## config.mk

```make
export PLATFORM = ihp-sg13g2
export DESIGN_NAME = prince_seq_ctrl
export DESIGN_NICKNAME = d
export VERILOG_FILES = /design/src/rtl/prince_seq_ctrl.sv
export SDC_FILE = /design/constraint.sdc
export NUM_CORES = 1
export LEC_CHECK = 0
export BUFFER_PORTS_ARGS = -buffer_cell sg13g2_buf_1
export CAP_MARGIN = 20
export CORE_ASPECT_RATIO = 1.25
export CORE_MARGIN = 20
export CORE_UTILIZATION = 40
export DETAILED_ROUTE_END_ITERATION = 10
export PLACE_DENSITY = 0.75
export SLEW_MARGIN = 20
export SYNTH_ARGS = -nofsm -noshare
export SYNTH_HDL_FRONTEND = slang
export SYNTH_SLANG_ARGS = --single-unit
export TNS_END_PERCENT = 10
```

## constraint.sdc

```tcl
create_clock -name clk -period 5.9 [get_ports clk]
set_input_delay 0.885 -clock clk [delete_from_list [all_inputs] [get_ports clk]]
set_output_delay 0.885 -clock clk [all_outputs]
set_load 0.005 [all_outputs]
```

## src/rtl/prince_seq_ctrl.sv

```systemverilog
// Sequencer around the two-phase PRINCE round datapath: handshake, key expansion,
// whitening and phase/load control. Define PRINCE_DEC_EN to enable the decrypt schedule.
module prince_seq_ctrl #(
    parameter logic [63:0] ALPHA = 64'hC0AC29B7C97C50DD
) (
    input  logic          clk,
    input  logic          rst,
    input  logic          in_valid,
    output logic          in_ready,
    input  logic [63:0]   in_data,
    input  logic [127:0]  in_key,
    input  logic          in_decrypt,
    output logic [63:0]   core_in,
    output logic [63:0]   core_k1,
    output logic          core_phase,
    output logic          core_load,
    input  logic [63:0]   core_out,
    output logic          out_valid,
    input  logic          out_ready,
    output logic [63:0]   out_data,
    output logic          busy
);

    typedef enum logic [1:0] {
        IDLE = 2'd0,
        PH0  = 2'd1,
        PH1  = 2'd2,
        DONE = 2'd3
    } state_t;

    state_t        state_q, state_d;
    logic [63:0]   data_q, data_d;
    logic [127:0]  key_q, key_d;
    logic [63:0]   out_data_q, out_data_d;
    logic          out_valid_q, out_valid_d;

    logic [63:0]   k0, k1, k0_prime, kin, kout;

    assign k0       = key_q[127:64];
    assign k1       = key_q[63:0];
    assign k0_prime = {k0[0], k0[63:1]} ^ {63'b0, k0[63]};

`ifdef PRINCE_DEC_EN
    logic dec_q, dec_d;

    always_ff @(posedge clk or posedge rst) begin
        if (rst) begin
            dec_q <= 1'b0;
        end else begin
            dec_q <= dec_d;
        end
    end

    always_comb begin
        dec_d = dec_q;
        if (state_q == IDLE && in_valid) begin
            dec_d = in_decrypt;
        end
    end

    // Decryption swaps the whitening keys and reflects k1 through ALPHA.
    assign kin     = dec_q ? k0_prime : k0;
    assign kout    = dec_q ? k0 : k0_prime;
    assign core_k1 = dec_q ? (k1 ^ ALPHA) : k1;
`else
    logic unused_ok;
    assign unused_ok = ^{in_decrypt, ALPHA};

    assign kin     = k0;
    assign kout    = k0_prime;
    assign core_k1 = k1;
`endif

    assign core_in   = data_q ^ kin;
    assign out_valid = out_valid_q;
    assign out_data  = out_data_q;
    assign busy      = (state_q != IDLE);

    always_ff @(posedge clk or posedge rst) begin
        if (rst) begin
            state_q     <= IDLE;
            data_q      <= '0;
            key_q       <= '0;
            out_data_q  <= '0;
            out_valid_q <= 1'b0;
        end else begin
            state_q     <= state_d;
            data_q      <= data_d;
            key_q       <= key_d;
            out_data_q  <= out_data_d;
            out_valid_q <= out_valid_d;
        end
    end

    always_comb begin
        state_d     = state_q;
        data_d      = data_q;
        key_d       = key_q;
        out_data_d  = out_data_q;
        out_valid_d = out_valid_q;
        in_ready    = 1'b0;
        core_phase  = 1'b0;
        core_load   = 1'b0;

        case (state_q)
            IDLE: begin
                in_ready = 1'b1;
                if (in_valid) begin
                    data_d  = in_data;
                    key_d   = in_key;
                    state_d = PH0;
                end
            end
            PH0: begin
                core_load = 1'b1;
                state_d   = PH1;
            end
            PH1: begin
                // Output whitening is folded into the result register here.
                core_phase  = 1'b1;
                out_data_d  = core_out ^ kout;
                out_valid_d = 1'b1;
                state_d     = DONE;
            end
            DONE: begin
                if (out_ready) begin
                    out_valid_d = 1'b0;
                    state_d     = IDLE;
                end
            end
            default: begin
                state_d = IDLE;
            end
        endcase
    end

endmodule

```

## ihp-sg13g2_excerpts/config.mk

```make
# Some lines of ihp-sg13g2/config.mk
# The design's config.mk overrides what is set with ?=.
export DONT_USE_CELLS += \
sg13g2_lgcp_1 \
sg13g2_sighold \
sg13g2_slgcp_1 \
sg13g2_dfrbp_2
export MIN_ROUTING_LAYER    ?= Metal2
export MAX_ROUTING_LAYER    ?= Metal5
```

## ihp-sg13g2_excerpts/tech.lef

```lef
# Some lines of ihp-sg13g2/lef/sg13g2_tech.lef
LAYER Metal2
  TYPE ROUTING ;
  DIRECTION VERTICAL ;
  PITCH 0.48 ;
  WIDTH 0.20 ;
END Metal2
LAYER Metal3
  TYPE ROUTING ;
  DIRECTION HORIZONTAL ;
  PITCH 0.42 ;
  WIDTH 0.20 ;
END Metal3
LAYER Metal4
  TYPE ROUTING ;
  DIRECTION VERTICAL ;
  PITCH 0.48 ;
  WIDTH 0.20 ;
END Metal4
LAYER Metal5
  TYPE ROUTING ;
  DIRECTION HORIZONTAL ;
  PITCH 0.42 ;
  WIDTH 0.20 ;
END Metal5
# Some lines of ihp-sg13g2/lef/sg13g2_stdcell.lef
SITE CoreSite
  CLASS CORE ;
  SIZE 0.48 BY 3.78 ;
END CoreSite
```

## ihp-sg13g2_excerpts/setRC.tcl

```tcl
# Some lines of ihp-sg13g2/setRC.tcl
# kohm/um and pF/um, for estimates until the routed wires are extracted.
set_layer_rc -layer Metal2 -resistance 2.53519E-03 -capacitance 1.69121E-04
set_layer_rc -layer Metal3 -resistance 1.54329E-03 -capacitance 1.82832E-04
set_layer_rc -layer Metal4 -resistance 6.31424E-04 -capacitance 1.66454E-04
set_layer_rc -layer Metal5 -resistance 6.84051E-04 -capacitance 8.57431E-05
set_wire_rc -signal -resistance 2.07259E-03 -capacitance 1.73072E-04
set_wire_rc -clock -resistance 2.48603E-03 -capacitance 1.44812E-04
```

## ihp-sg13g2_excerpts/cells.lib

```liberty
/* Excerpt of the cell library that the flow read, with its values unchanged. It holds, for a
   selection of cell families, the type with the most total area after synthesis of the first run.
   Some cells of the worst setup path after synthesis of the first run are included. Delay tables
   are given for some arcs of that path, cut to the rows and columns near its slews and loads. The
   other tables are samples, cut to their first index points. Other cells, attributes and tables are
   omitted. */
/* ihp-sg13g2/lib/sg13g2_stdcell_typ_1p20V_25C.lib */
library (sg13g2_stdcell_typ_1p20V_25C) {
  delay_model : table_lookup;
  capacitive_load_unit (1,pf);
  leakage_power_unit : "1pW";
  time_unit : "1ns";
  voltage_unit : "1V";
  input_threshold_pct_fall : 50;
  input_threshold_pct_rise : 50;
  nom_temperature : 25;
  nom_voltage : 1.2;
  output_threshold_pct_fall : 50;
  output_threshold_pct_rise : 50;
  slew_lower_threshold_pct_fall : 20;
  slew_lower_threshold_pct_rise : 20;
  slew_upper_threshold_pct_fall : 80;
  slew_upper_threshold_pct_rise : 80;
  operating_conditions (sg13g2_stdcell_typ_1p20V_25C) {
    process : 1;
    temperature : 25;
    voltage : 1.2;
  }
  power_lut_template (POWER_7x7ds1) {
    variable_1 : input_transition_time;
    variable_2 : total_output_net_capacitance;
  }
  lu_table_template (TIMING_DELAY_7x7ds1) {
    variable_1 : input_net_transition;
    variable_2 : total_output_net_capacitance;
  }
  power_lut_template (passive_POWER_7x1ds1) {
    variable_1 : input_transition_time;
  }
  cell (sg13g2_buf_1) {
    area : 7.2576;
    pin (X) {
      direction : "output";
      function : "A";
      max_capacitance : 0.3;
      timing () {
        related_pin : "A";
        timing_sense : positive_unate;
        timing_type : combinational;
        cell_rise (TIMING_DELAY_7x7ds1) {
          index_1 ("0.0186, 0.0966, 0.174");
          index_2 ("0.001, 0.0234, 0.039");
          values ( \
            "0.0497009, 0.115315, 0.158891", \
            "0.0829743, 0.149228, 0.192875", \
            "0.103788, 0.170779, 0.214343" \
          );
        }
      }
    }
    pin (A) {
      direction : "input";
      capacitance : 0.00226339;
    }
  }
  cell (sg13g2_buf_16) {
    area : 45.36;
    cell_leakage_power : 1385.39;
    pin (X) {
      direction : "output";
      function : "A";
      max_capacitance : 4.8;
    }
    pin (A) {
      direction : "input";
      capacitance : 0.0170499;
    }
  }
  cell (sg13g2_dfrbpq_1) {
    area : 48.9888;
    cell_leakage_power : 510.516;
    pin (Q) {
      direction : "output";
      function : "IQ";
      max_capacitance : 0.3;
      timing () {
        related_pin : "CLK";
        timing_sense : non_unate;
        timing_type : rising_edge;
        cell_rise (TIMING_DELAY_7x7ds1) {
          index_1 ("0.0186, 0.0966, 0.174");
          index_2 ("0.001, 0.0234, 0.039");
          values ( \
            "0.156312, 0.221556, 0.264872", \
            "0.193883, 0.259702, 0.303134", \
            "0.219552, 0.28525, 0.328671" \
          );
        }
      }
    }
    pin (CLK) {
      direction : "input";
      capacitance : 0.00276968;
      internal_power () {
        rise_power (passive_POWER_7x1ds1) {
          index_1 ("0.0186, 0.0966");
          values ( \
            "0.0110468, 0.0106605" \
          );
        }
      }
    }
    pin (D) {
      direction : "input";
      capacitance : 0.00141962;
    }
    pin (RESET_B) {
      direction : "input";
      capacitance : 0.00508666;
    }
    ff (IQ,IQN) {
      clear : "RESET_B'";
      clocked_on : "CLK";
      next_state : "D";
    }
  }
  cell (sg13g2_inv_1) {
    area : 5.4432;
    pin (Y) {
      direction : "output";
      function : "!(A)";
      max_capacitance : 0.3;
      timing () {
        related_pin : "A";
        timing_sense : negative_unate;
        timing_type : combinational;
        cell_fall (TIMING_DELAY_7x7ds1) {
          index_1 ("0.0186, 0.0966");
          index_2 ("0.001, 0.0234, 0.039");
          values ( \
            "0.0198838, 0.0721482, 0.106608", \
            "0.0396842, 0.11785, 0.155482" \
          );
        }
      }
    }
    pin (A) {
      direction : "input";
      capacitance : 0.00286745;
    }
  }
  cell (sg13g2_mux2_1) {
    area : 18.144;
    cell_leakage_power : 246.339;
    pin (X) {
      direction : "output";
      function : "(!S*A0)+(S*A1)";
      max_capacitance : 0.3;
      internal_power () {
        related_pin : "S";
        rise_power (POWER_7x7ds1) {
          index_1 ("0.0186, 0.0966");
          index_2 ("0.001, 0.0234");
          values ( \
            "0.00907677, 0.00945737", \
            "0.00898543, 0.00934673" \
          );
        }
      }
    }
    pin (A0) {
      direction : "input";
      capacitance : 0.00278055;
    }
    pin (A1) {
      direction : "input";
      capacitance : 0.00288461;
    }
    pin (S) {
      direction : "input";
      capacitance : 0.00505031;
    }
  }
  cell (sg13g2_nand2b_1) {
    area : 9.072;
    pin (Y) {
      direction : "output";
      function : "!(!A_N*B)";
      max_capacitance : 0.3;
      timing () {
        related_pin : "A_N";
        timing_sense : positive_unate;
        timing_type : combinational;
        cell_rise (TIMING_DELAY_7x7ds1) {
          index_1 ("0.0186, 0.0966, 0.174");
          index_2 ("0.001, 0.0234");
          values ( \
            "0.0520899, 0.117563", \
            "0.0854411, 0.151485", \
            "0.106475, 0.173123" \
          );
        }
      }
    }
    pin (A_N) {
      direction : "input";
      capacitance : 0.00224218;
    }
    pin (B) {
      direction : "input";
      capacitance : 0.00302537;
    }
  }
  cell (sg13g2_o21ai_1) {
    area : 9.072;
    cell_leakage_power : 126.64;
    pin (Y) {
      direction : "output";
      function : "!((A1+A2)*B1)";
      max_capacitance : 0.3;
    }
    pin (A1) {
      direction : "input";
      capacitance : 0.00337155;
    }
    pin (A2) {
      direction : "input";
      capacitance : 0.0033406;
    }
    pin (B1) {
      direction : "input";
      capacitance : 0.00320963;
    }
  }
  cell (sg13g2_xor2_1) {
    area : 14.5152;
    cell_leakage_power : 184.817;
    pin (X) {
      direction : "output";
      function : "(A^B)";
      max_capacitance : 0.3;
    }
    pin (A) {
      direction : "input";
      capacitance : 0.00574527;
    }
    pin (B) {
      direction : "input";
      capacitance : 0.00513561;
    }
  }
}
```

# After elaboration in Yosys (flattened, before gate mapping)
# Index checks and enable logic that the tools add are counted.
dict set report word_totals {
  rom_bits 0
  word_cells 27
  regBits 259
  output_inout_bits 197
  ramBits 0
  memories 0
  inputBits 261
  latchBits 0
}
dict set report op_classes {
  n_div 0
  shifts 0
  n_eq_ne 5
  n_mul 0
  n_addsub 0
  n_bitwise 3
  n_reduce_logical 6
  magnitude_cmp 0
  mux 8
}
# cell count
set op_table {}
lappend op_table {{$xor 64x64->64} 2}
lappend op_table {{$xor 64x1->64} 1}
lappend op_table {{$pmux 2 s4} 1}
lappend op_table {{$reduce_and 2->1} 3}
lappend op_table {{$eq 2x2->1 const B} 2}
lappend op_table {{$mux 1} 4}
lappend op_table {{$mux 2} 2}
lappend op_table {{$ne 2x2->1 const B} 2}
lappend op_table {{$reduce_bool 2->1} 2}
lappend op_table {{$eq 2x1->1 const B} 1}
lappend op_table {{$logic_not 2->1} 1}
lappend op_table {{$pmux 1 s2} 1}

# Longest topological paths before layout
# Gate-level depths: netlist of the first run.
dict set report logic_depth {
  ltp_word 3
  ltp_mapped 7
  mapped_depth_nobuf 3
}

# Least setup slack after synthesis of the first run
# Ideal clock, no wire load.
dict set report synth_path {
  kind {reg-to-output}
  startpoint {register state_q[0]}
  endpoint {output core_phase}
  stages_incl_launch_ff 6
  arrival_ns 0.640
  setup_slack_ns 4.375
  t_required_ns 5.015
  path_buffers 3
  path_cell_list {dfrbpq_1 -> nand2b_1 -> buf_1 -> buf_2 -> buf_2 -> inv_1}
}
dict set report synth_via {
  elab_chain_cells 2
}
# element line_no
set synth_rtl {}
lappend synth_rtl {{start: declaration} 31} ;# state_t state_q, state_d;
lappend synth_rtl {{start signal: assignment} 87} ;# state_q <= state_d;
lappend synth_rtl {{$eq 2x2->1} 105} ;# case (state_q)
lappend synth_rtl {{$mux 1} 105}
lappend synth_rtl {{end: declaration} 15} ;# output logic core_phase,
# Every way passes these cells.

# Cells and area after synthesis of the first run, for the excerpt's cell types
# cell count area_um2
set synth_cell_usage {}
lappend synth_cell_usage {dfrbpq_1 259 12688.1}
lappend synth_cell_usage {mux2_1 192 3483.6}
lappend synth_cell_usage {xor2_1 65 943.5}
lappend synth_cell_usage {buf_16 20 907.2}
lappend synth_cell_usage {o21ai_1 66 598.8}
lappend synth_cell_usage {buf_1 68 493.5}
lappend synth_cell_usage {inv_1 4 21.8}
lappend synth_cell_usage {nand2b_1 2 18.1}
lappend synth_cell_usage {{types not in the excerpt (11)} 147 1587.6}
lappend synth_cell_usage {{all cells} 823 20742.2}

# Slew, load and delay along the worst setup path after synthesis of the first run
# Ideal clock, no wire load.
dict set report synth_launch {
  kind {reg-to-output}
  launch_clk_at_ns 0.0000
}
# cell pins edge_in_out input_slew_ns output_load_pF cell_delay_ns
set synth_arcs {}
lappend synth_arcs {dfrbpq_1 {CLK -> Q} {rise -> rise} 0.0000 0.0168 0.1932}
lappend synth_arcs {nand2b_1 {A_N -> Y} {rise -> rise} 0.0777 0.0023 0.0812}
lappend synth_arcs {buf_1 {A -> X} {rise -> rise} 0.0248 0.0095 0.0774}
lappend synth_arcs {buf_2 {A -> X} {rise -> rise} 0.0489 0.0266 0.1101}
lappend synth_arcs {buf_2 {A -> X} {rise -> rise} 0.0655 0.0339 0.1295}
lappend synth_arcs {inv_1 {A -> Y} {rise -> fall} 0.0798 0.0050 0.0484}
dict set report synth_path_end {
  arrival_ns 0.6397
  t_required_ns 5.0150
  setup_slack_ns 4.3753
}

==> results of run 1 <==
==> final timing paths <==
kind / to / slack [ns] / depth (start not counted)
max: out_data[60]$_DFFE_PP0P_ / 3.56 / 8
max reg2reg: key_q[28]$_DFFE_PP0P_ / 3.95 / 8
min reg2reg: out_data[21]$_DFFE_PP0P_ / 0.28 / 2
max in group clk: key_q[28]$_DFFE_PP0P_ / 3.64 / 8
min in group asynchronous: out_data[17]$_DFFE_PP0P_ / 0.91 / 2
min: out_data[21]$_DFFE_PP0P_ / 0.28 / 2
==> flip-flops by register name (all words and copies together), names as in the netlist <==
register / flops
data_q: 64
key_q: 128
out_data: 64
out_valid: 1
state_q: 2
==> cells by family after synthesis <==
family          synth area share
flops                     0.6117
mux                       0.1679
xor+xnor                 0.09027
buf+inv                  0.07523
simple gates             0.02554
compound gates           0.02930
==> area by class of cell <==
cell class | count | area [um2] | area share
Sequential cell | 259 | 12690 | 0.5026
Clock buffer | 50 | 2072 | 0.08207
Timing Repair Buffer | 547 | 3972 | 0.1573
Inverter | 4 | 21.77 | 0.0008624
Multi-Input combinational cell | 459 | 6494 | 0.2572
==> cell usage in the layout, fill, tap and decap left out <==
cell type  instances
nor2b_1            1
nand2_1           64
mux2_1           192
inv_1              4
buf_8              9
nor2_1             1
nand2b_1           2
xor2_1            65
a21oi_1            1
buf_2              1
and2_1             1
nor2_2             1
nand2_2            1
dfrbpq_1         259
buf_1            546
o21ai_1           66
buf_16            41
xnor2_1           64
==> tightest hold or removal path, stage by stage, from the launching register on <==
cell,delay [ns]
dfrbpq_1,0.17
nand2_1,0.04
o21ai_1,0.04
==> power groups by stage <==
stage / clock network (W) / logic (W) / registers, W
detailed placement: 0 / 0.00177 / 0.00400
finish: 0.00164 / 0.00175 / 0.00397
global route: 0.00173 / 0.00194 / 0.00405
floorplan: 0 / 0.00122 / 0.00393
CTS: 0.00166 / 0.00179 / 0.00399
global placement: 0 / 0.00174 / 0.00397
==> layer usage <==
metal   up-vias  wire, um  GRT usage
Metal5        -         0          0
Metal4        0       294  0.0005499
Metal3       42     20530     0.1291
Metal2     3333     23800     0.1944
Metal1     3907         -          -
==> stage by stage <==
step | std cells | total power, W | setup WS [ns]
final | 1319 | 0.007359 | 3.557
after global routing | 1319 | 0.007718 | 3.450
after CTS | 1319 | 0.007434 | 3.538
after detailed placement | 1269 | 0.005773 | 3.191
after global placement | 1269 | 0.005718 | 3.255
after floorplan | 823 | 0.005144 | 0.4320
==> key figures, run 1 <==
Pwr
  • Lkg Pwr: 1779 nW
  • Sw Share: 0.2286
  • Comb pwr share: 0.238
  • Max rail drop VDD: between 4 and 5 mV
  • Clock power share: 0.223
  • Net Switching: around 0.0017 W
  • P_int: 0.005676 W
  • Sequential cell fraction of total power: 0.539
  • PD cells: 291.5 nW/um2

Synthesis
  • Synth area leader: dfrbpq_1
  • Sequential-to-total area share from yosys stat: 0.6117
  • Most used flip-flop cell after synthesis: dfrbpq_1
  • Yosys cell types: 19
  • Most frequent cell after synthesis: dfrbpq_1
  • YS warnings: 1
  • Syn Inst Count: 823
  • Synth Cell Area: approximately 21,000 um2
  • Number of synthesized register bits: approximately 260
  • Syn Area/Cell: between 20 and 30 um2
  • Ranking of synthesized cells by area: dfrbpq_1 (61%), mux2_1 (17%), xor2_1 (4.5%)
  • Synth cell count leaders: dfrbpq_1 (259), mux2_1 (192), buf_1 (68)
  • Yosys top cell area share: 0.6117
  • Syn nets: roughly 1,100

Detailed routing
  • Routed WL: 44,630 um
  • TritonRoute pass-1 iters: 4
  • Residual DRC count: 0
  • Routed WL per cell: about 34 um
  • Via count: approximately 7,300
  • Vias/cell: 5.521
  • Initial DRC Count: between 200 and 300
  • Final ANT Viol Nets: 0

GRT
  • First-pass GRT wire length: 63,090 um
  • Largest net degree at the start of global routing: 9
  • Antenna violations before repair: 0
  • Vias in the first global route: 8,014
  • All-Layer GR Usage: 0.07938
  • Gr ovfl total: 0

Setup path
  • Worst setup SP type: input pin
  • CP Class: input pin to async pin
  • CP max-delay cell: buf_1
  • CP max stage delay: roughly 0.27 ns
  • Crit path from: rst
  • Most used cell, CP: buf_1
  • Reg2reg start: state_q[1]$_DFFE_PP0P_
  • CP delay by family, top: buffers and inverters
  • WP buf/inv: 8
  • CP required: ~6.0 ns
  • Crit Path Max Fanout: 8
  • CP arrival: about 2.5 ns
  • Critical path cell sequence: buf_1 > inv_1 > buf_2 > buf_1 > buf_1 > buf_1 > buf_1 > buf_1
  • CP Capture Type: async pin

Floorplanning
  • Tap cell count: 0
  • Full die area: between 70,000 and 80,000 um2
  • Core area: around 50,000 um2
  • Boundary Pins: roughly 460
  • Die X: ~240 um
  • Row Count: 66
  • Initial Utilization: 0.4095
  • Die Y: between 200 and 300 um

Timing
  • Max-fanout violation count: 0
  • Final setup viols: 0
  • Slew headroom: 0.9002
  • Final Skew: 0.004962 ns
  • Final hold violations: 0
  • Final period util: 0.3972
  • Setup TNS: 0 ns
  • FMAX: ~430 MHz
  • Measured slew at the worst slew-check pin: around 0.25 ns
  • Minimum clock period: approximately 2.3 ns
  • Minimum hold slack: around 0.28 ns
  • RSZ-0062 raised after global routing: false
  • Slew Viols, Final: 0

Cells and area
  • Final net count: approximately 1,600
  • Share of cells above drive strength 1: 0.04018
  • Final Instance Area: approximately 25,000 um2
  • Final core occ: 0.4984
  • Area added between synthesis and finish: 21.72%
  • Fillers: roughly 2,800
  • # diodes: 0

Placed design
  • HPWL after DPL: roughly 37,000 um
  • DP Area: around 23,000 um2
  • Final Wtd Congestion: between 0.5 and 0.6
  • Port bufs: about 460

Clock network
  • Setup bufs post-CTS: 0
  • Clock latency on the worst-skew pair: 0.30 ns
  • Resize count post-CTS: 0
  • H-tree depth: 3
  • Clk sink count: around 260
  • Hold Buf Count CTS: 0
  • CTS buffer count: 42
  • CTS tree: built
  • CTS Buffer Depth: 3
  • Clock transition at path regs: 0.02 ns
  • Root Buffer: buf_8

Flow run
  • Max Cap Viol: 0

Min path
  • Worst min path class: register to register
  • Hold Path Origin: out_data[21]$_DFFE_PP0P_

Outcome
  • Outcome: complete, no violations
No activity file was read; power rests on OpenSTA's default activity.
==> inputs of run 2 (changes only) <==
Clock period 5.9 ns to 2.3 ns, I/O delays scaled along.
==> run 2 against run 1 <==
Effect of this change:
- clock skew is 0.0015 ns higher
- flip-flop and latch count stayed put
- count of clock-buffer cells in the layout stayed put
- cell count is 1.2% higher
- core utilization is 0.39 points higher
- setup slack worse by 2.6 ns
- clock power grew to 2.6 times the previous value
- combinational power grew to 2.6 times the previous value
- register-to-register slack worse by 3.0 ns
- global-route usage is 0.14 points higher
==> key figures, run 2 (synthesis results as in run 1) <==
Clock network
  • H-tree depth: 3 (unchanged)
  • Hold Buf Count CTS: 0 (unchanged)
  • Setup bufs post-CTS: 0 (unchanged)
  • Clk sink count: 259 (unchanged)
  • CTS buffer count: 42 (unchanged)
  • CTS tree: built
  • Root Buffer: buf_8
  • Clock latency on the worst-skew pair: 0.30 ns (about the same)
  • Clock transition at path regs: 0.03 ns (about the same)
  • CTS Buffer Depth: 3 (unchanged)
  • Resize count post-CTS: 0 (unchanged)

Detailed routing
  • Metal2 WL: 23,910 um (+0.46%)
  • DR WL Metal4: 700 um (+140%)
  • Final ANT Viol Nets: 0 (unchanged)
  • Initial DRC Count: 253 (-8.3%)
  • Routed WL per cell: 33.99 um (+0.45%)
  • Residual DRC count: 0 (unchanged)
  • Routed WL: 45,370 um (+1.7%)
  • WL Metal3: 20,740 um (+1.0%)
  • Vias/cell: 5.530 (+0.16%)
  • Via count: 7,382 (+1.4%)
  • TritonRoute pass-1 iters: 7 (+3)

Timing
  • Minimum clock period: 1.361 ns
  • Final setup viols: 0 (unchanged)
  • Minimum hold slack: 0.2306 ns (-0.04739 ns)
  • Final period util: 0.5916
  • Final hold violations: 0 (unchanged)
  • Measured slew at the worst slew-check pin: 0.2721 ns (+0.02191 ns)
  • Final Skew: 0.006478 ns (+0.001516 ns)
  • FMAX: about 730 MHz
  • RSZ-0062 raised after global routing: false
  • Slew headroom: 0.8915 (-0.008739)
  • Setup TNS: 0 ns (unchanged)
  • Slew Viols, Final: 0 (unchanged)
  • Max-fanout violation count: 0 (unchanged)

Cells and area
  • Final Instance Area: 25,440 um2 (+0.78%)
  • Most frequent cells in the layout: buf_1 (550), dfrbpq_1 (259), mux2_1 (192), o21ai_1 (66), xor2_1 (65)
  • Top reg by flops: key_q
  • Max reg flops: 128 (unchanged)
  • Commonest non-fill, non-tap cell in the layout: buf_1
  • Final cell count without fillers: 1,335 (+1.2%)
  • Share of cells above drive strength 1: 0.04873 (+0.008544)
  • Final net count: 1,589 (+0.95%)
  • Area added between synthesis and finish: 22.66%

Setup path
  • WP buf/inv: 3 (-5)
  • R2r setup slk: 0.94 ns (-3.01 ns)
  • CP delay by family, top: buffers and inverters
  • CP arrival: 1.54 ns (-0.92 ns)
  • CP Class: register to register
  • CP max-delay cell: buf_1
  • CP max stage delay: 0.23 ns (-0.04 ns)
  • Most used cell, CP: buf_1
  • CP Capture Type: register
  • Crit Path Max Fanout: 8 (unchanged)
  • Critical path cell sequence: nor2_2 > nand2_2 > buf_16 > buf_1 > buf_1 > mux2_1
  • CP required: 2.48 ns (-3.54 ns)
  • Worst setup SP type: register

Floorplanning
  • Row Count: 66 (unchanged)
  • Full die area: 71,790 um2 (unchanged)
  • Tap cell count: 0 (unchanged)
  • Core area: 50,650 um2 (unchanged)
  • Initial Utilization: 0.4095 (unchanged)
  • Boundary Pins: 458 (unchanged)
  • Die X: 243.7 um (unchanged)
  • Die Y: 294.6 um (unchanged)

Placed design
  • DP Cell Count: 1,284 (+1.2%)
  • HPWL after DPL: 38,290 um (+2.1%)
  • Final Wtd Congestion: 0.5895 (+0.77%)
  • Port bufs: 456 (unchanged)
  • DP Area: 23,370 um2 (+0.82%)

Pwr
  • Max rail drop VDD: 16.97 mV (+270%)
  • Lkg Pwr: 1774 nW (-0.25%)
  • Sw Share: 0.2289 (+0.0003515)
  • Clock power share: 0.222 (about the same)
  • Sequential cell fraction of total power: 0.538 (about the same)
  • Comb pwr share: 0.239 (about the same)
  • Net Switching: 0.004332 W (+160%)
  • PD cells: 743.9 nW/um2 (+160%)
  • P_int: 0.01459 W (+160%)

GRT
  • Gr ovfl total: 0 (unchanged)
  • Largest net degree at the start of global routing: 9 (unchanged)
  • Vias in the first global route: 8,079 (+0.81%)
  • Antenna violations before repair: 1 (+1)
  • First-pass GRT wire length: 63,810 um (+1.1%)
  • All-Layer GR Usage: 0.08073 (+0.001350)

Flow run
  • Max Cap Viol: 0 (unchanged)

Outcome
  • Outcome: complete, no violations

Min path
  • Worst min path class: input pin to register
run 2: stage by stage:
step / power, W / setup WS (ns) / utilization
floorplan: 0.01310 / 0.6101 / -
global placement: 0.01471 / 0.8477 / 0.4613
detailed placement: 0.01485 / 0.8358 / 0.4613
CTS: 0.01909 / 0.8886 / 0.5022
global route: 0.01981 / 0.8173 / 0.5022
finish: 0.01893 / 0.9394 / 0.5023
run 2: path summary, 6_finish.rpt:
path                                     startpoint                  endpoint  cells past startpoint
max in group asynchronous                       rst    data_q[27]$_DFFE_PP0P_                      6
setup / recovery             state_q[1]$_DFFE_PP0P_     key_q[92]$_DFFE_PP0P_                      6
hold reg to reg            out_data[58]$_DFFE_PP0P_  out_data[58]$_DFFE_PP0P_                      2
hold / removal                           in_key[99]     key_q[99]$_DFFE_PP0P_                      2
min in group asynchronous                       rst   out_data[7]$_DFFE_PP0P_                      2
setup reg to reg             state_q[1]$_DFFE_PP0P_     key_q[92]$_DFFE_PP0P_                      6
run 2: power by group through the flow:
| stage | logic [W] | registers (W) | clock network (W) |
|---|---|---|---|
| floorplan | 0.00312 | 0.00998 | 0 |
| global placement | 0.00452 | 0.0102 | 0 |
| detailed placement | 0.00459 | 0.0103 | 0 |
| CTS | 0.00462 | 0.0102 | 0.00425 |
| global route | 0.00502 | 0.0104 | 0.00440 |
| finish | 0.00453 | 0.0102 | 0.00420 |
run 2: cell type report:
class	instances	area [um2]
fill	2724	25210
sequential	259	12690
multi-input combinational	459	6494
timing repair buffer	562	4157
clock buffer	50	2072
inverter	4	27.22
antenna	1	5.443
run 2: metal layers:
metal,part of all wire,track usage,up-vias
Metal1,-,-,3934
Metal4,0.015,0.001039,2
Metal5,0.00035,0,-
Metal3,0.46,0.1321,79
Metal2,0.53,0.1963,3367
==> inputs of run 3 (changes only) <==
Clock period 2.3 ns to 1.35 ns, I/O delays scaled along.
==> run 3 against run 2 <==
Effect of this change:
- via count grew 2.0%
- core utilization up 0.57 points
- count of clock-buffer cells in the layout is the same
- clock power up 71%
- flip-flop and latch count stayed put
- clock skew grew 0.0041 ns
- non-clock buffer count increased by 19
- critical path depth decreased by 1
- register-to-register slack got worse by 0.81 ns
- setup slack lost 0.82 ns
- critical path type is now register to output pin
==> key figures, run 3 (synthesis results as in run 1) <==
Outcome
  • Outcome: complete, no violations

Clock network
  • CTS buffer count: 42 (unchanged)
  • Resize count post-CTS: 0 (unchanged)
  • H-tree depth: 3 (unchanged)
  • Hold Buf Count CTS: 0 (unchanged)
  • Clock transition at path regs: 0.03 ns (about the same)
  • Clk sink count: 259 (unchanged)
  • Root Buffer: buf_8
  • CTS tree: built
  • Clock latency on the worst-skew pair: 0.31 ns (about the same)
  • Setup bufs post-CTS: 0 (unchanged)
  • CTS Buffer Depth: 3 (unchanged)

GRT
  • First-pass GRT wire length: 65,760 um (+3.1%)
  • All-Layer GR Usage: 0.08240 (+0.001674)
  • Largest net degree at the start of global routing: 9 (unchanged)
  • Antenna violations before repair: 1 (unchanged)
  • Vias in the first global route: 8,217 (+1.7%)
  • Gr ovfl total: 0 (unchanged)

Timing
  • Slew Viols, Final: 0 (unchanged)
  • Max-fanout violation count: 0 (unchanged)
  • Minimum clock period: about 1.2 ns
  • Measured slew at the worst slew-check pin: 0.2490 ns (-0.02304 ns)
  • Setup TNS: 0 ns (unchanged)
  • Final Skew: 0.01053 ns (+0.004052 ns)
  • Final worst slack: 0.1211 ns (-0.8183 ns)
  • Slew headroom: 0.9007 (+0.009190)
  • FMAX: a little over 800 MHz
  • Final period util: 0.9103
  • RSZ-0062 raised after global routing: false
  • Final setup viols: 0 (unchanged)
  • Final hold violations: 0 (unchanged)

Setup path
  • Crit path from: state_q[0]$_DFFE_PP0P_
  • R2r setup slk: 0.13 ns (-0.81 ns)
  • CP delay by family, top: buffers and inverters
  • CP max-delay cell: dfrbpq_1
  • CP arrival: 1.03 ns (-0.51 ns)
  • CP Class: register to output pin
  • Crit Path Max Fanout: 7 (-1)
  • CP max stage delay: 0.21 ns (-0.02 ns)
  • WP buf/inv: 4 (+1)
  • Reg2reg start: state_q[1]$_DFFE_PP0P_
  • Critical path cell sequence: nand2b_2 > buf_8 > buf_2 > inv_1 > buf_1
  • CP Capture Type: output pin
  • CP required: 1.15 ns (-1.33 ns)
  • FF-to-FF path depth: 6 (unchanged)
  • Critical Path Stages: 5 (-1)
  • Worst setup SP type: register

Min path
  • Hold Path Origin: in_key[106]
  • Worst min path class: input pin to register
  • Worst Hold Depth: 2 (unchanged)

Pwr
  • Max rail drop VDD: 24.33 mV (+43%)
  • Sw Share: 0.2309 (+0.001988)
  • Net Switching: 0.007501 W (+73%)
  • Sequential cell fraction of total power: 0.534 (-0.004)
  • Lkg Pwr: 1758 nW (-0.90%)
  • PD cells: 1263 nW/um2 (+70%)
  • Clock power share: 0.221 (about the same)
  • P_int: 0.02498 W (+71%)
  • Comb pwr share: 0.245 (+0.006)

Cells and area
  • Max reg flops: 128 (unchanged)
  • Top reg by flops: key_q
  • Commonest non-fill, non-tap cell in the layout: buf_1
  • Most frequent cells in the layout: buf_1 (543), dfrbpq_1 (259), mux2_1 (192), o21ai_1 (66), xor2_1 (65)
  • Final net count: 1,608 (+1.2%)
  • Area added between synthesis and finish: 24.06%
  • Share of cells above drive strength 1: 0.06800 (+0.01927)
  • # diodes: 0 (-1)
  • Final cell count without fillers: 1,353 (+1.3%)

Floorplanning
  • Initial Utilization: 0.4095 (unchanged)
  • Row Count: 66 (unchanged)
  • Full die area: 71,790 um2 (unchanged)
  • Die Y: 294.6 um (unchanged)
  • Die X: 243.7 um (unchanged)
  • Boundary Pins: 458 (unchanged)
  • Tap cell count: 0 (unchanged)
  • Core area: 50,650 um2 (unchanged)

Detailed routing
  • Routed WL per cell: 34.06 um (+0.21%)
  • Final ANT Viol Nets: 0 (unchanged)
  • Vias/cell: 5.564 (+0.62%)
  • Routed WL: 46,080 um (+1.6%)
  • Residual DRC count: 0 (unchanged)
  • Via count: 7,528 (+2.0%)
  • Initial DRC Count: 281 (+11%)
  • TritonRoute pass-1 iters: 4 (-3)

Placed design
  • DP Cell Count: 1,303 (+1.5%)
  • Final Wtd Congestion: 0.5988 (+1.6%)
  • Setup WS pre-CTS: 0.1747 ns (-0.6611 ns)
  • HPWL after DPL: 38,300 um (about the same)
  • Port bufs: 456 (unchanged)

Flow run
  • Max Cap Viol: 0 (unchanged)
[run 3: cell types whose count changed in the layout (fill, tap and decap cells not counted)]
| cell | before | now |
|---|---|---|
| antennanp | 1 | 0 |
| nand2b_2 | 0 | 1 |
| inv_8 | 0 | 1 |
| nand2b_1 | 2 | 1 |
| buf_2 | 9 | 20 |
| inv_4 | 1 | 0 |
| buf_16 | 42 | 41 |
| buf_4 | 1 | 12 |
| buf_8 | 10 | 15 |
| buf_1 | 550 | 543 |
[run 3: final timing paths]
kind                                                 end
min in group asynchronous          data_q[8]$_DFFE_PP0P_
worst min register to register  out_data[11]$_DFFE_PP0P_
worst min-delay path              key_q[106]$_DFFE_PP0P_
worst max-delay path                          core_phase
max in group asynchronous          key_q[93]$_DFFE_PP0P_
worst max register to register    data_q[50]$_DFFE_PP0P_
[run 3: layout make-up]
cell class              count  area, um2
clock buffers              50       2072
multi-input cells         459       6499
inverters                   4      34.47
flip-flops and latches    259      12690
repair buffers            581       4438
fillers                  2723      24920
[run 3: power groups by stage]
stage	registers, W	logic (W)	clock network, W
2_1_floorplan	0.0170	0.00531	0
3_3_place_gp	0.0173	0.00785	0
3_5_place_dp	0.0174	0.00804	0
4_1_cts	0.0174	0.00811	0.00726
5_1_grt	0.0177	0.00882	0.00756
6_report	0.0173	0.00796	0.00718
[run 3: per-layer routing]
metal,share of wire,GRT usage,wire length (um)
Metal2,0.53,0.2043,24570
Metal3,0.45,0.1317,20870
Metal4,0.014,0.001100,647
Metal5,0,0,0
[run 3: metrics by stage]
stage / utilization / cell area [um2] / power (W) / hold slack (ns)
after floorplan: - / 20750 / 0.02229 / 0.2699
after global placement: 0.4670 / 23650 / 0.02519 / 0.2705
after detailed placement: 0.4670 / 23650 / 0.02549 / 0.2742
after CTS: 0.5079 / 25730 / 0.03277 / 0.04548
after global routing: 0.5080 / 25730 / 0.03406 / 0.03249
final: 0.5080 / 25730 / 0.03249 / 0.08414
